### src/rtl/spi_pkg.sv
// spi_pkg: shared state type and constants for the SPI subperipheral controller
package spi_pkg;
  localparam int SPI_SLOT_COUNT = 4;
  localparam logic [7:0] SPI_IDLE_BYTE = 8'hFF;
  localparam logic [7:0] SPI_UNUSED_ADDRESS = 8'h00;
  typedef enum logic [2:0] {IDLE, DECODE, WAIT_READ, HOLD, MISS} spi_state_t;
endpackage

### src/rtl/spi_edge_detector.sv
// spi_edge_detector: one-cycle rise/fall pulses for a level input
module spi_edge_detector (
  input  logic clock,
  input  logic reset,
  input  logic level_in,
  output logic rise_out,
  output logic fall_out
);
  logic r_prev;
  always_ff @(posedge clock or posedge reset)
    if (reset) r_prev <= 1'b0;
    else r_prev <= level_in;
  assign rise_out = level_in & ~r_prev;
  assign fall_out = ~level_in & r_prev;
endmodule

### src/rtl/spi_subperipheral_controller.sv
// spi_subperipheral_controller: sequenced slot select, read requests and write strobes.
// SPI_CONTROLLER_TIMEOUT_EN builds the read timeout that answers 8'hFF for silent slots.
module spi_subperipheral_controller
  import spi_pkg::*;
#(
  parameter logic [7:0] SLOT_ADDRESSES [SPI_SLOT_COUNT] = '{8'hDB, 8'hB5, 8'h00, 8'h00},
  parameter int unsigned TIMEOUT_CYCLES = 16
) (
  input  logic                      clock,
  input  logic                      reset,
  input  logic [7:0]                address_in,
  input  logic                      address_in_valid,
  input  logic [7:0]                copi_in,
  input  logic                      copi_in_valid,
  output logic [7:0]                cipo_out,
  output logic                      cipo_out_valid,
  output logic [SPI_SLOT_COUNT-1:0] enable_out,
  output logic [7:0]                byte_index_out,
  output logic [7:0]                write_data_out,
  output logic                      write_valid_out,
  output logic                      read_request_out,
  input  logic [7:0]                read_data_in,
  input  logic                      read_valid_in
);
  if (TIMEOUT_CYCLES < 2 || TIMEOUT_CYCLES > 255) begin : g_bad_timeout
    $error("TIMEOUT_CYCLES out of range 2..255");
  end
  spi_state_t r_state, w_state;
  logic [7:0] r_address, w_address, r_cipo, w_cipo, r_index, w_index, r_wdata, w_wdata;
  logic [SPI_SLOT_COUNT-1:0] r_enable, w_enable, w_slot_en;
  logic r_cipo_valid, w_cipo_valid, r_wvalid, w_wvalid, r_req, w_req, r_advance, w_advance;
  logic w_addr_rise, w_addr_fall, w_copi_rise, w_copi_fall_unused, w_timeout;
  spi_edge_detector u_addr_edge (
    .clock(clock), .reset(reset), .level_in(address_in_valid),
    .rise_out(w_addr_rise), .fall_out(w_addr_fall)
  );
  spi_edge_detector u_copi_edge (
    .clock(clock), .reset(reset), .level_in(copi_in_valid),
    .rise_out(w_copi_rise), .fall_out(w_copi_fall_unused)
  );
`ifdef SPI_CONTROLLER_TIMEOUT_EN
  logic [7:0] r_count;
  always_ff @(posedge clock or posedge reset)
    if (reset) r_count <= '0;
    else r_count <= (r_state == WAIT_READ) ? r_count + 8'd1 : '0;
  assign w_timeout = (r_count == 8'(TIMEOUT_CYCLES));
`else
  assign w_timeout = 1'b0;
`endif
  // descending scan so the lowest-numbered matching slot wins
  always_comb begin
    w_slot_en = '0;
    for (int i = SPI_SLOT_COUNT - 1; i >= 0; i--)
      if (SLOT_ADDRESSES[i] != SPI_UNUSED_ADDRESS && SLOT_ADDRESSES[i] == r_address) begin
        w_slot_en = '0;
        w_slot_en[i] = 1'b1;
      end
  end
  always_comb begin
    w_state = r_state;
    w_address = r_address;
    w_cipo = r_cipo;
    w_cipo_valid = r_cipo_valid;
    w_enable = r_enable;
    w_index = r_index;
    w_wdata = r_wdata;
    w_wvalid = 1'b0;
    w_req = 1'b0;
    w_advance = 1'b0;
    if (w_addr_fall) begin
      w_state = IDLE;
      w_cipo_valid = 1'b0;
      w_enable = '0;
      w_index = '0;
      w_wdata = '0;
    end else begin
      case (r_state)
        IDLE: begin
          w_address = w_addr_rise ? address_in : r_address;
          w_state = w_addr_rise ? DECODE : IDLE;
        end
        DECODE: begin
          if (|w_slot_en) begin
            w_enable = w_slot_en;
            w_index = '0;
            w_req = 1'b1;
            w_state = WAIT_READ;
          end else begin
            w_cipo = SPI_IDLE_BYTE;
            w_cipo_valid = 1'b1;
            w_enable = '0;
            w_state = MISS;
          end
        end
        WAIT_READ: begin
          if (read_valid_in || w_timeout) begin
            w_cipo = read_valid_in ? read_data_in : SPI_IDLE_BYTE;
            w_cipo_valid = 1'b1;
            w_state = HOLD;
          end
        end
        HOLD: begin
          // the write strobe shows the old index; the following request carries the new one
          if (r_advance) begin
            w_index = (r_index == 8'hFF) ? r_index : r_index + 8'd1;
            w_req = 1'b1;
            w_cipo_valid = 1'b0;
            w_state = WAIT_READ;
          end else if (w_copi_rise) begin
            w_wvalid = 1'b1;
            w_wdata = copi_in;
            w_advance = 1'b1;
          end
        end
        MISS: w_state = MISS;
        default: w_state = IDLE;
      endcase
    end
  end
  always_ff @(posedge clock or posedge reset)
    if (reset) begin
      r_state <= IDLE;
      r_address <= '0;
      r_cipo <= SPI_IDLE_BYTE;
      r_cipo_valid <= 1'b0;
      r_enable <= '0;
      r_index <= '0;
      r_wdata <= '0;
      r_wvalid <= 1'b0;
      r_req <= 1'b0;
      r_advance <= 1'b0;
    end else begin
      r_state <= w_state;
      r_address <= w_address;
      r_cipo <= w_cipo;
      r_cipo_valid <= w_cipo_valid;
      r_enable <= w_enable;
      r_index <= w_index;
      r_wdata <= w_wdata;
      r_wvalid <= w_wvalid;
      r_req <= w_req;
      r_advance <= w_advance;
    end
  assign cipo_out = r_cipo;
  assign cipo_out_valid = r_cipo_valid;
  assign enable_out = r_enable;
  assign byte_index_out = r_index;
  assign write_data_out = r_wdata;
  assign write_valid_out = r_wvalid;
  assign read_request_out = r_req;
endmodule

### config.mk
export PLATFORM = asap7
export DESIGN_NAME = spi_subperipheral_controller
export DESIGN_NICKNAME = d
export VERILOG_FILES = /design/src/rtl/spi_pkg.sv /design/src/rtl/spi_edge_detector.sv /design/src/rtl/spi_subperipheral_controller.sv
export SDC_FILE = /design/constraint.sdc
export NUM_CORES = 1
export LEC_CHECK = 0
export BUFFER_PORTS_ARGS = -buffer_cell BUFx2_ASAP7_75t_R
export CORE_MARGIN = 3
export CORE_UTILIZATION = 55
export CORNER = TC
export CTS_BUF_LIST = BUFx8_ASAP7_75t_R
export CTS_CLUSTER_DIAMETER = 40
export DETAILED_ROUTE_END_ITERATION = 16
export PLACE_DENSITY = 0.86
export SLEW_MARGIN = 20
export SYNTH_ARGS = -nofsm -noshare
export SYNTH_HDL_FRONTEND = slang
export SYNTH_SLANG_ARGS = --single-unit
### constraint.sdc
# times in ps, capacitances in fF
create_clock -name clock -period 400 [get_ports clock]
set_clock_uncertainty 20 [all_clocks]
set_input_delay 80 -clock clock [delete_from_list [all_inputs] [get_ports clock]]
set_output_delay 80 -clock clock [all_outputs]
set_load 2 [all_outputs]
# After elaboration in Yosys (flattened, before gate mapping)
# Index checks and enable logic that the tools add are counted.
# word_totals
register_bits	44
out_inout_bits	31
wordCells	84
# op_classes
n_addsub	1
eq_ne	15
n_mux	36
n_bitwise	7
reduce_logical	14
# ops
cell	count
two-way mux 8 bit	10
one-hot mux 8 bit (2 select lines)	2
equality test 8 bit (first input constant)	2
!= test 3 x 2 -> 1 bit (second input constant)	5
one-hot mux 3 bit (5 select lines)	1
two-way mux 1 bit	12
two-way mux 3 bit	4
AND reduction 4 bit	3
adder 8 x 1 -> 8 bit (second input constant)	1
equality test 8 bit (second input constant)	1
two-way mux 4 bit	2
nonzero test 2 bit	4
equality test 3 x 2 -> 1 bit (second input constant)	2
two-way mux 2 bit	3
AND reduction 3 bit	2
!= test 2 bit (second input constant)	2
NOT 1 bit	4
nonzero test 4 bit	1
OR reduction 4 bit	1
bitwise AND 1 bit	3
equality test 3 x 1 -> 1 bit (second input constant)	1
equality test 3 bit (second input constant)	1
logical NOT 3 bit	1
one-hot mux 1 bit (3 select lines)	1
other kinds (4)	4

# Longest topological paths before layout
# depth
ltp_word	7
mapped_depth	7
mapped_depth_nobuf	6

# Hierarchy
# From an unflattened synthesis, not the netlist that was laid out.
# hier_totals
hier_cells	227
area_unflattened_um2	32.586
# by_module_without_submodules
mod	instances	cells_each	area_each_um2	seq_area_each_um2
spi_subperipheral_controller	1	217	31.187	15.163
spi_edge_detector	2	5	0.700	0.379

# Worst setup path after synthesis
# Ideal clock, no wire load.
# synth_path
path_type	register -> register
startpoint	register r_index[0] (netlist: byte_index_out[0])
endpoint	register r_index[1] (netlist: byte_index_out[1])
setup_ps	8.4
arrival_time_ps	338.2
setup_slack_ps	33.4
stages_incl_launch_ff	8
n_path_buf	1
path_cell_list	DFFASRHQNx1 -> OR4x2 -> OR4x1 -> OR5x1 -> OA211x2 -> BUFx6f -> AO22x1 -> AO21x2
# synth_between
elab_chain_cells	5
# synth_rtl
element	line_no	text
start, declared	spi_subperipheral_controller.sv:29	logic [7:0] r_address, w_address, r_cipo, w_cipo, r_index, w_index, r_wdata, w_wdata;
start signal, assigned	spi_subperipheral_controller.sv:138	r_index <= w_index;
adder 8 x 1 -> 8 bit	spi_subperipheral_controller.sv:105	w_index = (r_index == 8'hFF) ? r_index : r_index + 8'd1;
two-way mux 8 bit	spi_subperipheral_controller.sv:105	
two-way mux 8 bit	spi_subperipheral_controller.sv:104	if (r_advance) begin
one-hot mux 8 bit (2 select lines)	spi_subperipheral_controller.sv:77	case (r_state)
two-way mux 8 bit	spi_subperipheral_controller.sv:70	if (w_addr_fall) begin
# Parallel ways exist; a longest one is shown, timed or not. The select of a mux whose other input is x is not followed.
# A chain may end at the register's enable or synchronous reset.

# Final worst setup path
# layout_path
startpoint	register r_index[2] (netlist: byte_index_out[2])
endpoint	register r_index[1] (netlist: byte_index_out[1])
# layout_between
elab_chain_cells	3
# layout_rtl
element	line_no
equality test 8 bit	spi_subperipheral_controller.sv:105
!= test 3 x 2 -> 1 bit (no line)	n/a
AND reduction 4 bit (no line)	n/a
# No other way between the ends.

==> flow_summary_export.csv <==
group,metric,value,unit
outcome,status,"finished clean",
cells_and_area,fin_area,38.37,um^2
drt,vias,2259,
min_path,min_path_cells,1,
worst_setup_path,critical_path.endpoint,"byte_index_out[1]",
clock_tree,postCtsResizedCells,0,
worst_setup_path,worstRegToRegCells,6,
worst_setup_path,rrSetupSlack,36,ps
worst_setup_path,cp-start-kind,"flop",
timing,period_share,91.09,%
drt,wire_per_inst,1.838,um
drt,m3_wirelength,289,um
synth,synth_area,30.28,um^2
timing,maxSlewHeadroom,37.55,%
timing,hold_viol_final,0,
power_and_ir_drop,leakagePower,29.25,nW
worst_setup_path,worstReg2RegStart,"byte_index_out[2]",
global_routing,grtUsageTotal,4.592,%
power_and_ir_drop,peakVddDrop,2014,uV
clock_tree,path_clk_slew,16,ps
floorplan,die_h,13.42,um
worst_setup_path,required,424,ps
worst_setup_path,critPathCaptureType,"flop",
drt,first_pass_iters,3,
floorplan,ios,60,
power_and_ir_drop,pwr-share-seq,46.1,%
synth,synth_area_leaders,"DFFASRHQNx1 (53%), INVx1 (5.9%), AO21x1 (5.5%), OA21x2 (5.4%), OA211x2 (4.6%)",
power_and_ir_drop,power.internal,0.1821,mW
clock_tree,clock-root-buffer,"BUFx8",
clock_tree,cts_hold_buffers,0,
clock_tree,clk_path_buf_depth,2,
drt,drcViolationCount,0,
flow_run,maxCapViolations,0,
synth,synth_area_per_cell,0.1428,um^2
power_and_ir_drop,power.share.switching,30.98,%
floorplan,start_util,58.74,%
worst_setup_path,worstSetupPathType,"reg -> reg",
clock_tree,clk_latency,48,ps
global_routing,grt_first_pass_wirelength,1.061,mm
global_routing,overflow,0,
global_routing,grt_max_degree,43,
worst_setup_path,cp-startpoint,"byte_index_out[2]",
floorplan,die-area,180.1,um^2
floorplan,rows,26,
floorplan,core_area,51.55,um^2
synth,synth_top_area_share,52.58,%
placed_design,pre_cts_ws,38.05,ps
worst_setup_path,timing.rr.end,"byte_index_out[1]",
cells_and_area,final_nets,342,
placed_design,hpwl,536,um
placed_design,dpl-instance-area,37.41,um^2
synth,ys_ff_latch,42,
clock_tree,numClockSinks,42,
drt,vias_per_cell,6.189,
synth,ys_seq_area_share,52.58,%
timing,tightest_slew,199.8,ps
power_and_ir_drop,powerDensity,6878,nW/um^2
drt,drt_iter0_markers,91,
cells_and_area,antennaDiodeCount,0,
synth,yosys_warnings,1,
drt,totalWireLength,671,um
timing,setup_violations,0,
cells_and_area,area_delta_synth_final,26.72,%
worst_setup_path,crit_fanout,8,
drt,ant_nets,0,
power_and_ir_drop,p_clk_share,31.2,%
timing,rsz0062_at_grt,"false",
clock_tree,cts_tree,"built",
synth,synth_top_cell_by_area,"DFFASRHQNx1",
power_and_ir_drop,power,0.2639,mW
power_and_ir_drop,p_switching,0.08177,mW
drt,wl_m2,202,um
worst_setup_path,cp.arrival,388,ps
placed_design,io_buffers,57,
timing,period_needed,364.4,ps
power_and_ir_drop,p_comb_share,22.7,%
placed_design,place_congestion,0.5655,
clock_tree,cts_setup_buffers,0,
drt,route.m4.wl,106,um
clock_tree,cts_buffers,5,
synth,synth_cell_types,26,
timing,clock.fmax,2745,MHz
timing,tns,0,ps
global_routing,grt_pass1_vias,2182,
cells_and_area,drive_gt1_share,32.91,%
cells_and_area,layout_common_cells,"BUFx2 (57), INVx1 (42), DFFASRHQNx1 (42), TIEHIx1 (42), AO21x1 (19)",
synth,netlist_instances,212,
floorplan,die_w,13.42,um
cells_and_area,layout_commonest_cell,"BUFx2",
timing,setup_ws,35.64,ps
min_path,hold_class,"in -> reg",
clock_tree,h-tree-depth,2,
timing,slew_viol_final,0,
state kept, by name, indices dropped and copies added (netlist names):
register,cells
read_request_out,1
cipo_out_valid,1
r_advance,1
r_state,3
cipo_out,8
u_copi_edge.r_prev,1
write_data_out,8
u_addr_edge.r_prev,1
r_address,8
enable_out,2
byte_index_out,8
power groups by stage:
stage,logic (mW),registers (mW),clock network [mW]
after CTS,0.0603,0.122,0.0827
after floorplan,0.0471,0.122,0
final,0.0600,0.122,0.0822
after global placement,0.0592,0.124,0
after global routing,0.0636,0.123,0.0866
after detailed placement,0.0600,0.124,0
cells by family after synthesis:
| family | synth area share, % |
|---|---|
| AND/OR/NAND/NOR | 16.90 |
| other | 0.2889 |
| buffers and inverters | 8.089 |
| AO/OA/AOI/OAI | 22.15 |
| flip-flops | 52.58 |
worst min-delay path by stage:
stage,end,slack (ps),startpoint
after detailed placement,cipo_out[3],38,cipo_out[3]
after global placement,cipo_out[0],37,cipo_out[0]
after CTS,u_copi_edge.r_prev,15,copi_in_valid
after floorplan,cipo_out[0],36,cipo_out[0]
after global routing,u_copi_edge.r_prev,13,copi_in_valid
final,u_copi_edge.r_prev,15,copi_in_valid
worst max-delay path, cell delays in order, from the launching register on:
cell and delay [ps]:
DFFASRHQNx1 70, OR4x2 57, OR4x1 46, OR5x1 55, OA211x2 54, AO22x1 32
AO21x2 24
routing by layer:
layer	track usage (%)	vias to the layer above	part of all wire, %
M1	-	859	-
M2	8.246	1188	30
M3	8.150	157	43
M4	3.381	55	16
M5	3.077	0	11
M6	0	0	0
M7	0	-	0
cell usage after synthesis, drive strengths merged:
cell       count
AND3          10
OR4            2
AND2           3
INV           41
OR3            4
DFFASRHQN     42
OA211         12
OA21          16
BUF            8
OAI21          3
AND4           5
AO21          21
TIEHI          1
TIELO          1
NAND2         11
NOR2          15
AOI21          8
NOR3           1
AO22           4
OR2            1
AND5           2
OR5            1
final cells by class:
| class | count | area [um^2] |
|---|---|---|
| Clock buffer | 5 | 0.8748 |
| Clock inverter | 2 | 0.08748 |
| Fill cell | 302 | 13.18 |
| Inverter | 41 | 1.808 |
| Multi-Input combinational cell | 119 | 11.82 |
| Sequential cell | 42 | 15.92 |
| Tap cell | 52 | 1.516 |
| Tie cell | 44 | 1.925 |
| Timing Repair Buffer | 60 | 4.418 |
stage by stage:
| step | hold slack (ps) | utilization, % | std cells |
|---|---|---|---|
| 2_1_floorplan | 36.03 | - | 254 |
| 3_3_place_gp | 37.34 | 72.57 | 358 |
| 3_5_place_dp | 37.76 | 72.57 | 358 |
| 4_1_cts | 14.68 | 74.43 | 365 |
| 5_1_grt | 13.18 | 74.43 | 365 |
| 6_report | 15.39 | 74.43 | 365 |
Note: power is estimated with default switching activity, not from simulation.
